==> src/rtl/kgp_fetch_unit_pkg.sv <==
// Shared KGP-RISC constants for the fetch stage and controller: NOP encoding,
// default reset PC and instruction field positions.
package kgp_fetch_unit_pkg;

   localparam logic [31:0] NOP_INSTR        = 32'h0000_0000;
   localparam logic [31:0] DEFAULT_RESET_PC = 32'h0000_0000;

   localparam int OPCODE_MSB = 31;
   localparam int OPCODE_LSB = 26;
   localparam int FUNCT_MSB  = 5;
   localparam int FUNCT_LSB  = 0;

   function automatic logic [5:0] opcode_of(input logic [31:0] word);
      return word[OPCODE_MSB:OPCODE_LSB];
   endfunction

   function automatic logic [5:0] funct_of(input logic [31:0] word);
      return word[FUNCT_MSB:FUNCT_LSB];
   endfunction

endpackage

==> src/rtl/kgp_fetch_unit_fifo.sv <==
// Fetch queue: small synchronous FIFO of {instr, pc} entries with a flush that
// overrides push and pop. The head is read straight from the entry registers.
module kgp_fetch_fifo
   import kgp_fetch_unit_pkg::*;
#(
   parameter int DEPTH = 2,
   parameter int W     = 64
) (
   input  logic                       clk,
   input  logic                       reset,
   input  logic                       push,
   input  logic                       pop,
   input  logic                       flush,
   input  logic [W-1:0]               wdata,
   output logic [W-1:0]               rdata,
   output logic                       full,
   output logic                       empty,
   output logic [$clog2(DEPTH+1)-1:0] count
);

   localparam int CW = $clog2(DEPTH + 1);
   localparam int PW = (DEPTH > 1) ? $clog2(DEPTH) : 1;

   logic [W-1:0]  mem [DEPTH];
   logic [PW-1:0] wr_ptr_reg;
   logic [PW-1:0] rd_ptr_reg;
   logic [CW-1:0] count_reg;
   logic          do_push;
   logic          do_pop;

   // Pointers wrap explicitly so DEPTH need not be a power of two.
   function automatic logic [PW-1:0] ptr_inc(input logic [PW-1:0] p);
      return (p == PW'(DEPTH - 1)) ? '0 : p + 1'b1;
   endfunction

   assign empty   = (count_reg == '0);
   assign full    = (count_reg == CW'(DEPTH));
   assign count   = count_reg;
   assign do_pop  = pop && !empty && !flush;
   assign do_push = push && !flush && (!full || do_pop);

   always_ff @(posedge clk or negedge reset) begin
      if (!reset) begin
         wr_ptr_reg <= '0;
         rd_ptr_reg <= '0;
         count_reg  <= '0;
      end else if (flush) begin
         wr_ptr_reg <= '0;
         rd_ptr_reg <= '0;
         count_reg  <= '0;
      end else begin
         if (do_push) wr_ptr_reg <= ptr_inc(wr_ptr_reg);
         if (do_pop)  rd_ptr_reg <= ptr_inc(rd_ptr_reg);
         count_reg <= count_reg + CW'(do_push) - CW'(do_pop);
      end
   end

   always_ff @(posedge clk) begin
      if (do_push) mem[wr_ptr_reg] <= wdata;
   end

   assign rdata = mem[rd_ptr_reg];

endmodule

==> src/rtl/kgp_fetch_unit.sv <==
// KGP-RISC instruction fetch: owns the PC, issues one-cycle-latency imem reads,
// queues returned words and hands them to decode over valid/ready.
module kgp_fetch_unit
   import kgp_fetch_unit_pkg::*;
#(
   parameter int                ADDR_W   = 32,
   parameter logic [ADDR_W-1:0] RESET_PC = ADDR_W'(DEFAULT_RESET_PC),
   parameter int                PC_STEP  = 4,
   parameter int                DEPTH    = 2
) (
   input  logic              clk,
   input  logic              reset,
   output logic              imem_req,
   output logic [ADDR_W-1:0] imem_addr,
   input  logic              imem_rvalid,
   input  logic [31:0]       imem_rdata,
   input  logic              pcsrc,
   input  logic [ADDR_W-1:0] redirect_pc,
   output logic              instr_valid,
   input  logic              instr_ready,
   output logic [31:0]       instr,
   output logic [ADDR_W-1:0] instr_pc
);

   localparam int W  = 32 + ADDR_W;
   localparam int CW = $clog2(DEPTH + 1);
   localparam int SW = CW + 1;

   logic [ADDR_W-1:0] pc_reg;
   logic [ADDR_W-1:0] req_pc_reg;
   logic              inflight_reg;
   logic              epoch_reg;
   logic              req_epoch_reg;

   logic              pop;
   logic              push;
   logic              issue;
   logic [SW-1:0]     occ_sum;
   logic [W-1:0]      head;
   logic              fifo_full;
   logic              fifo_empty;
   logic [CW-1:0]     fifo_count;

   assign pop     = instr_valid && instr_ready;
   // Words already queued plus the one returning now, minus the one leaving now.
   assign occ_sum = SW'(fifo_count) + SW'(inflight_reg) - SW'(pop);
   assign issue   = !pcsrc && (occ_sum < SW'(DEPTH));

   // Gated by reset so the request drops the instant reset is asserted.
   assign imem_req  = issue && reset;
   assign imem_addr = pc_reg;

   // A response from before the last redirect carries a stale epoch and is dropped.
   assign push = imem_rvalid && inflight_reg && (req_epoch_reg == epoch_reg);

   always_ff @(posedge clk or negedge reset) begin
      if (!reset) begin
         pc_reg        <= RESET_PC;
         req_pc_reg    <= '0;
         inflight_reg  <= 1'b0;
         epoch_reg     <= 1'b0;
         req_epoch_reg <= 1'b0;
      end else begin
         inflight_reg <= issue;
         if (pcsrc) begin
            pc_reg    <= redirect_pc;
            epoch_reg <= ~epoch_reg;
         end else if (issue) begin
            pc_reg        <= pc_reg + ADDR_W'(PC_STEP);
            req_pc_reg    <= pc_reg;
            req_epoch_reg <= epoch_reg;
         end
      end
   end

   kgp_fetch_fifo #(
      .DEPTH (DEPTH),
      .W     (W)
   ) u_fifo (
      .clk   (clk),
      .reset (reset),
      .push  (push),
      .pop   (pop),
      .flush (pcsrc),
      .wdata ({imem_rdata, req_pc_reg}),
      .rdata (head),
      .full  (fifo_full),
      .empty (fifo_empty),
      .count (fifo_count)
   );

   assign instr_valid = !fifo_empty;
   assign instr       = instr_valid ? head[W-1 -: 32] : NOP_INSTR;
   assign instr_pc    = instr_valid ? head[ADDR_W-1:0] : '0;

`ifndef SYNTHESIS
   a_rvalid_matched: assert property (@(posedge clk) disable iff (!reset)
      imem_rvalid |-> inflight_reg)
      else $error("imem_rvalid with no request in flight");

   a_no_overflow: assert property (@(posedge clk) disable iff (!reset)
      !(push && fifo_full && !pop && !pcsrc))
      else $error("fetch queue overflow");
`endif

endmodule

==> config.mk <==
export PLATFORM = ihp-sg13g2
export DESIGN_NAME = kgp_fetch_unit
export DESIGN_NICKNAME = d
export VERILOG_FILES = /design/src/rtl/kgp_fetch_unit_pkg.sv /design/src/rtl/kgp_fetch_unit_fifo.sv /design/src/rtl/kgp_fetch_unit.sv
export SDC_FILE = /design/constraint.sdc
export NUM_CORES = 1
export LEC_CHECK = 0
export BUFFER_PORTS_ARGS = -buffer_cell sg13g2_buf_2
export CAP_MARGIN = 15
export CORE_ASPECT_RATIO = 2
export CORE_UTILIZATION = 38
export DETAILED_ROUTE_END_ITERATION = 12
export PLACE_DENSITY = 0.64
export SETUP_SLACK_MARGIN = 0.1
export SLEW_MARGIN = 25
export SYNTH_ARGS = -nofsm -noshare
export SYNTH_HDL_FRONTEND = slang
export SYNTH_HIERARCHICAL = 1
export SYNTH_SLANG_ARGS = --single-unit
export TNS_END_PERCENT = 50
==> constraint.sdc <==
create_clock -name clk -period 2.05 [get_ports clk]
set_input_delay 0.1025 -clock clk [delete_from_list [all_inputs] [get_ports clk]]
set_output_delay 0.1025 -clock clk [all_outputs]
set_load 0.05 [all_outputs]
==> metrics.cfg, run 1 <==
[final_layout]
nFillCells=2379
layout-drive-gt1-share_pct=20.7
syn_to_final_growth_pct=32.9
largest_reg_flops=128
mostFrequentLayoutCells=mux2_1, dfrbpq_1, buf_2
nets=1240
seq_area_sq_um=9750
multi_input_area_sq_um=6650
utilization_pct=51.1
antenna_cells=0
layout_commonest_cell=mux2_1

[cts]
cts_num_sinks=199
root_buffer=buf_16
cts_tree=done
path_clk_slew_ns=0.02
clkLatencyLatePin_ns=0.29
clockBufferDepth=3
cts_buffers=49
h-tree-depth=5

[drt]
wl_metal4_um=440
dr.pass1.iters=4
metal2_length_mm=16.7
metal3_length_mm=13.4
finalWirelength_mm=30.6
routedWlPerCell_um=26.0
drc=0
ant_nets=0
dr.first_iter.drc_count=203
via_per_inst=5.27
via_count=6198

[sta]
drv_fanout=1
setup_viol_count_final=0
fin_crit_sh_pct=87.6
relSlewSlack_pct=85.6
rsz0062_at_grt=true
worst_slew_pin_slew_ns=0.362
skew_ns=0.00808
holdWs_ns=0.0230
finalMaxSlewViolations=0
fin_crit_ns=1.80
fmax_ghz=0.557
tns_ns=0
hold_violations=0

[critical_path]
criticalPathCategory=flip-flop to output pin
r2r_start=u_fifo/count[0]
r2r-end=imem_addr[19]
crit_fanout=8
arrival_ns=1.69
r2r_cells=10
cp-start-kind=flip-flop
required_ns=1.95
reg2reg_slack_ns=0.33
cp-end-kind=output pin

[placed_design]
port_buffers=166
place_congestion=0.539
hpwl_mm=23.5

[floorplan]
die_area_sq_um=62200
taps=0
io_pins=167
initial_core_util_pct=38.4
die_w_um=185
rows=79
die_y_um=336
core_sq_um=44700

[synth]
syn_area_per_cell_sq_um=23.9
synth_warnings=4
synthesis.area_sq_um=17200
synthCells=720

[power_and_ir_drop]
powerDensity_nw_per_um2=655
ir_worst_vdd_uv=6180
leakage_uw=1.56

[global_routing]
grt_pass1_vias=6883
grt_usage_pct=6.73
grt_max_degree=17
grt_pass1_wl_mm=47.8
grt.overflow.total=0
grt_antenna_before_repair=0

[status]
status=finished, violations left
violations=max-fanout violations

[hold_path]
holdPathStages=2
hp-start=imem_rdata[14]
holdPathEnd=u_fifo/mem[0][46]
min-delay-path-class=primary input to flip-flop

[job]
drv_cap=0

==> worst max path at each step <==
stage / cells after the start / from / to
2_1_floorplan: 6 / imem_addr[20] / imem_addr[30]
3_3_place_gp: 9 / u_fifo/count[0] / imem_addr[19]
3_5_place_dp: 9 / u_fifo/count[1] / imem_addr[19]
4_1_cts: 10 / u_fifo/count[0] / imem_req
5_1_grt: 10 / u_fifo/count[1] / imem_req
6_report: 10 / u_fifo/count[0] / imem_req
==> layout make-up <==
class,instances,share of cell area (%)
sequential,199,42.7
multi-input combinational,466,29.1
timing repair buffer,318,14.0
clock buffer,49,9.73
tie,128,4.07
inverter,9,0.222
clock inverter,7,0.167
==> critical path, cell delays in order (launching register included) <==
cell      delay (ns)
dfrbpq_1        0.21
nor2_1          0.17
nand2b_2        0.15
inv_2           0.06
o21ai_1         0.21
or2_1           0.14
nor2_1          0.04
buf_4           0.11
buf_1           0.09
and2_1          0.08
buf_2           0.13
==> routing by layer <==
layer   GRT usage (%)  share of wire, %
Metal5              0                 0
Metal4              0               1.4
Metal3           10.6                44
Metal2           16.8                55
==> metrics by stage <==
step	power (uW)	std cells	instance area [sq um]	setup slack (ns)
floorplan	9480	847	18100	0.575
global placement	10100	1055	19500	0.391
detailed placement	10100	1055	19500	0.302
CTS	15100	1173	22800	0.134
global route	15500	1176	22800	0.0504
finish	15000	1176	22800	0.254
==> where the power goes <==
part / switching [uW] / internal [uW]
combinational: 1190 / 1560
clock: 1360 / 3470
sequential: 471 / 6910
==> repair_timing <==
action                                 in CTS  in global routing
setup endpoints to repair                   0                  9
gates resized for setup                     0                  1
hold buffers                               62                  0
endpoints found under the hold margin      84                  0
setup buffers                               0                  3
Power figures use the tool's default switching activity.
==> inputs of run 2 (changes only) <==
--- a/config.mk
+++ b/config.mk
@@ -7,10 +7,14 @@
 export LEC_CHECK = 0
 export BUFFER_PORTS_ARGS = -buffer_cell sg13g2_buf_2
 export CAP_MARGIN = 15
+export CELL_PAD_IN_SITES_DETAIL_PLACEMENT = 2
+export CELL_PAD_IN_SITES_GLOBAL_PLACEMENT = 2
 export CORE_ASPECT_RATIO = 2
 export CORE_UTILIZATION = 38
+export CTS_CLUSTER_DIAMETER = 40
+export CTS_CLUSTER_SIZE = 4
 export DETAILED_ROUTE_END_ITERATION = 12
-export PLACE_DENSITY = 0.64
+export PLACE_DENSITY = 0.82
 export SETUP_SLACK_MARGIN = 0.1
 export SLEW_MARGIN = 25
 export SYNTH_ARGS = -nofsm -noshare
==> metrics.cfg, run 2 (same netlist as run 1, synthesis figures left out) <==
[final_layout]
layout_commonest_cell=mux2_1
final_design_area_no_fill_sq_um=22900  ; about the same
mostFrequentLayoutCells=mux2_1, dfrbpq_1, buf_2
finalNonFillerCells=1171  ; -0.43%
largest_reg_flops=128  ; unchanged
layout-drive-gt1-share_pct=21.3  ; +0.69 points
seq_area_sq_um=9750  ; unchanged
multi_input_area_sq_um=6660  ; about the same
nFillCells=2573  ; +8.2%
syn_to_final_growth_pct=33.0  ; about the same
utilization_pct=51.1  ; about the same
nets=1235  ; -0.40%
antenna_cells=0  ; unchanged

[floorplan]
initial_core_util_pct=38.4  ; unchanged
io_pins=167  ; unchanged
core_sq_um=44700  ; unchanged
die_area_sq_um=62200  ; unchanged
taps=0  ; unchanged
rows=79  ; unchanged
die_y_um=336  ; unchanged
die_w_um=185  ; unchanged

[sta]
finalMaxSlewViolations=0  ; unchanged
rsz0062_at_grt=true
skew_ns=0.0101  ; +0.00206 ns
drv_fanout=1  ; unchanged
hold_violations=0  ; unchanged
worst_slew_pin_slew_ns=0.368  ; +0.00616 ns
fin_crit_sh_pct=89.0  ; +1.4 points
fin_crit_ns=1.82  ; +0.0285 ns
setup_viol_count_final=0  ; unchanged
fmax_ghz=0.548  ; -1.6%
relSlewSlack_pct=85.3  ; -0.25 points
holdWs_ns=0.0300  ; +0.00701 ns
tns_ns=0  ; unchanged

[global_routing]
grt_max_degree=17  ; unchanged
grt_pass1_wl_mm=56.6  ; +18%
grt_antenna_before_repair=0  ; unchanged
use_metal2_pct=21.5  ; +4.7 points
grt.overflow.total=0  ; unchanged
grtUsagemetal3_pct=11.6  ; +0.94 points
grt.busiest_layer=Metal2
grt_usage_pct=8.04  ; +1.3 points
grtUsagemetal4_pct=0.0282  ; +0.028 points
grt_pass1_vias=7475  ; +8.6%

[placed_design]
placed_cell_area_sq_um=19600  ; about the same
dp_cells=1052  ; -0.28%
place_congestion=0.547  ; +1.4%
hpwl_mm=26.9  ; +14%
port_buffers=166  ; unchanged

[critical_path]
critPathBufInv=2  ; -2
slowest_stage=or4_1
path_cells=nor2_1 > nand2b_2 > inv_2 > o21ai_1 > or4_1 > buf_1 > nor4_2 > xnor2_1 > o21ai_1
criticalPathCategory=flip-flop to flip-flop
crit_fanout=7  ; -1
max_stage_delay_ns=0.33  ; +0.12 ns
cpMostUsedCell=o21ai_1
arrival_ns=1.98  ; +0.29 ns
required_ns=2.20  ; +0.25 ns
cp-end-kind=flip-flop
cp_top_family=simple AND/OR/NAND/NOR gates
cp-start-kind=flip-flop

[drt]
metal3_length_mm=14.5  ; +7.9%
dr.first_iter.drc_count=198  ; -2.5%
ant_nets=0  ; unchanged
finalWirelength_mm=36.6  ; +20%
drc=0  ; unchanged
via_count=6400  ; +3.3%
wl_metal4_um=294  ; -33%
via_per_inst=5.47  ; +3.7%
dr.pass1.iters=4  ; unchanged
metal2_length_mm=21.8  ; +30%
routedWlPerCell_um=31.3  ; +20%

[cts]
cts_buffers=49  ; unchanged
postCtsSetupRepairBufs=0  ; unchanged
h-tree-depth=5  ; unchanged
cts_num_sinks=199  ; unchanged
clkLatencyLatePin_ns=0.30  ; about the same
clockBufferDepth=3  ; unchanged
root_buffer=buf_16
cts_tree=done
path_clk_slew_ns=0.02  ; about the same

[power_and_ir_drop]
leakage_uw=1.53  ; -1.5%
switchingPower_uw=3160  ; +4.5%
swShare_pct=20.9  ; +0.71 points
p_clk_share_pct=32.2  ; about the same
ir_worst_vdd_uv=26700  ; +330%
power_frac_comb_pct=18.7  ; +0.3 points
p_int_uw=11900  ; about the same
powerDensity_nw_per_um2=661  ; +0.95%
seqPwrFrac_pct=49.1  ; -0.2 points

[status]
violations=max-fanout violations
status=finished, violations left

[job]
drv_cap=0  ; unchanged

[hold_path]
min-delay-path-class=primary input to flip-flop

## run 2: cell count changes in the layout (fill, tap and decap cells not counted)
cell           before  now
dlygate4sd3_1      62   63
buf_2             175  179
nor2_2              0    1
buf_8               0    1
buf_1              79   67
buf_4               2    3
nor2_1             12   11
## run 2: final cells by class
cell class                 count  share of cell area, %
inverter                       9                  0.222
timing repair buffer         313                   14.0
sequential                   199                   42.7
multi-input combinational    466                   29.1
tie                          128                   4.07
clock inverter                 7                  0.167
clock buffer                  49                   9.73
## run 2: worst paths after layout
check	startpoint	endpoint	slack, ns	cells after the start
min in group asynchronous	reset	req_pc_reg[11]	0.06	1
worst max register to register	u_fifo/count[0]	imem_addr[23]	0.23	9
worst min-delay path	imem_rdata[16]	u_fifo/mem[1][48]	0.03	2
worst min register to register	epoch_reg	epoch_reg	0.29	1
max in group asynchronous	reset	req_pc_reg[1]	1.36	4
worst max-delay path	u_fifo/count[0]	imem_addr[23]	0.23	9
## run 2: power by group through the flow
stage	combinational [uW]	clock (uW)	sequential, uW
3_5_place_dp	2750	0	7470
5_1_grt	3050	5080	7540
2_1_floorplan	2110	0	7370
3_3_place_gp	2700	0	7410
4_1_cts	2860	4920	7440
6_report	2830	4860	7420
## run 2: metrics by stage
stage / setup WS (ns) / total power, uW
final: 0.225 / 15100
after global routing: 0.0800 / 15700
after CTS: 0.0882 / 15200
after detailed placement: 0.287 / 10200
after global placement: 0.382 / 10100
after floorplan: 0.575 / 9480
## run 2: metal layers
layer / part of all wire, % / up-vias
Metal1: - / 3451
Metal4: 0.80 / 2
Metal5: 0.0027 / -
Metal2: 60 / 2900
Metal3: 40 / 47
## run 2: timing repair
item | 4_1_cts | 5_1_grt
gates resized for setup | 1 | 4
cloned | 0 | 0
pin swaps | 0 | 1
endpoints found under the setup margin | 9 | 16
hold endpoints to repair | 85 | 2
hold buffers | 62 | 1
==> inputs of run 3 (changes only) <==
==> constraint.sdc (replaced) <==
create_clock -name clk -period 2.3 [get_ports clk]
set_input_delay 0.115 -clock clk [delete_from_list [all_inputs] [get_ports clk]]
set_output_delay 0.115 -clock clk [all_outputs]
set_load 0.05 [all_outputs]
==> metrics.cfg, run 3 (same netlist as run 1, synthesis figures left out) <==
[global_routing]
grt_max_degree=17  ; unchanged
use_metal2_pct=20.6  ; -0.91 points
grt_usage_pct=7.75  ; -0.30 points
grtUsagemetal4_pct=0  ; -0.028 points
grt.overflow.total=0  ; unchanged
grtUsagemetal3_pct=11.3  ; -0.31 points
grt_antenna_before_repair=0  ; unchanged
grt.busiest_layer=Metal2
grt_pass1_wl_mm=54.4  ; -3.8%
grt_pass1_vias=7256  ; -2.9%

[final_layout]
mostFrequentLayoutCells=mux2_1, dfrbpq_1, buf_2
largest_reg_flops=128  ; unchanged
nets=1208  ; -2.2%
antenna_cells=0  ; unchanged
syn_to_final_growth_pct=30.3
layout_commonest_cell=mux2_1
layout-drive-gt1-share_pct=20.9  ; -0.46 points

[sta]
rsz0062_at_grt=false
skew_ns=0.00826  ; -0.00187 ns
finalMaxSlewViolations=0  ; unchanged
setup_viol_count_final=0  ; unchanged
relSlewSlack_pct=84.6  ; -0.76 points
fin_ws_ns=0.367  ; +0.142 ns
fin_crit_sh_pct=84.0
tns_ns=0  ; unchanged
fmax_ghz=0.517
drv_fanout=1  ; unchanged
worst_slew_pin_slew_ns=0.387  ; +0.0190 ns
hold_violations=0  ; unchanged
fin_crit_ns=1.93

[placed_design]
hpwl_mm=26.4  ; -1.8%
port_buffers=166  ; unchanged
place_congestion=0.552  ; +0.95%
dp_worst_setup_slack_ns=0.457  ; +0.170 ns

[critical_path]
cpMostUsedCell=nor2_1
critPathBufInv=2  ; unchanged
r2r_cells=9  ; unchanged
path_cells=nor2_1 > nand2b_2 > inv_2 > o21ai_1 > or2_1 > nor2_1 > and2_1 > buf_2
cp-start-kind=flip-flop
r2r-end=req_pc_reg[1]
crit_fanout=7  ; unchanged
cp_num_cells=8  ; -1
reg2reg_slack_ns=0.44  ; +0.21 ns
criticalPathCategory=flip-flop to output pin
required_ns=2.18  ; -0.02 ns
cp_top_family=simple AND/OR/NAND/NOR gates
r2r_start=u_fifo/count[1]
slowest_stage=nor2_1
arrival_ns=1.82  ; -0.16 ns
max_stage_delay_ns=0.29  ; -0.04 ns
cp-end-kind=output pin

[power_and_ir_drop]
power_frac_comb_pct=18.5  ; -0.2 points
swShare_pct=20.8  ; -0.12 points
seqPwrFrac_pct=49.2  ; about the same
p_clk_share_pct=32.3  ; about the same
ir_worst_vdd_uv=5890  ; -78%
p_int_uw=10600  ; -11%
leakage_uw=1.55  ; +0.85%
powerDensity_nw_per_um2=598  ; -9.5%
switchingPower_uw=2780  ; -12%

[cts]
cts_tree=done
h-tree-depth=5  ; unchanged
path_clk_slew_ns=0.02  ; about the same
root_buffer=buf_16
postCtsSetupRepairBufs=0  ; unchanged
cts_buffers=49  ; unchanged
clockBufferDepth=3  ; unchanged
cts_num_sinks=199  ; unchanged
clkLatencyLatePin_ns=0.29  ; about the same

[hold_path]
min-delay-path-class=primary input to flip-flop
holdPathStages=2  ; unchanged
holdPathEnd=imem_addr[27]
hp-start=redirect_pc[27]

[floorplan]
die_y_um=336  ; unchanged
die_area_sq_um=62200  ; unchanged
rows=79  ; unchanged
taps=0  ; unchanged
core_sq_um=44700  ; unchanged
initial_core_util_pct=38.4  ; unchanged
io_pins=167  ; unchanged
die_w_um=185  ; unchanged

[drt]
routedWlPerCell_um=31.1  ; -0.42%
dr.pass1.iters=4  ; unchanged
via_count=6282  ; -1.8%
drc=0  ; unchanged
ant_nets=0  ; unchanged
finalWirelength_mm=35.6  ; -2.7%
dr.first_iter.drc_count=194  ; -2.0%
via_per_inst=5.49  ; +0.47%

[status]
status=finished, violations left
violations=max-fanout violations

[job]
drv_cap=0  ; unchanged

-- run 3: cell count changes in the layout (fill, tap and decap cells not counted) --
cell           delta
dlygate4sd3_1    -23
buf_1             +6
buf_2             -6
buf_4             -3
buf_8             -1
nor2_1            +1
nor2_2            -1
-- run 3: worst max-delay path by stage --
stage | start | end | slack, ns
floorplan | u_fifo/count[1] | imem_req | 0.82
global placement | u_fifo/count[1] | req_pc_reg[4] | 0.55
detailed placement | u_fifo/count[1] | req_pc_reg[1] | 0.46
CTS | u_fifo/count[1] | instr[29] | 0.19
global route | u_fifo/count[1] | instr[29] | 0.14
finish | u_fifo/count[1] | imem_req | 0.37
-- run 3: power by group through the flow --
stage	sequential [uW]	combinational, uW	clock (uW)
CTS	6620	2510	4370
floorplan	6570	1880	0
detailed placement	6640	2440	0
global placement	6590	2400	0
global route	6700	2690	4530
finish	6600	2480	4320
-- run 3: layer usage --
| metal | share of wire, % | wire length (um) |
|---|---|---|
| Metal2 | 59 | 21100 |
| Metal5 | 0 | 0 |
| Metal4 | 0.38 | 136 |
| Metal3 | 40 | 14400 |
-- run 3: per-stage QoR --
step                area [sq um]  util (%)  hold slack [ns]  cells  power [uW]
floorplan                  18100         -            0.211    847        8450
global placement           19500      43.6            0.283   1048        8990
detailed placement         19500      43.6            0.281   1048        9080
CTS                        22300      49.9         0.000375   1139       13500
global route               22400      50.1        -0.000621   1144       13900
finish                     22400      50.1           0.0212   1144       13400
-- run 3: area by class of cell --
cell class	count	area, sq um
flip-flops and latches	199	9750
clock buffers	49	2220
fillers	2636	22300
inverters	9	50.8
tie cells	128	929
clock inverters	7	38.1
multi-input cells	466	6650
repair buffers	286	2750
-- run 3: what timing repair did --
item,in CTS,in global routing
hold buffers,35,5
resized for setup,0,1
endpoints found under the setup margin,0,7
hold endpoints to repair,41,5
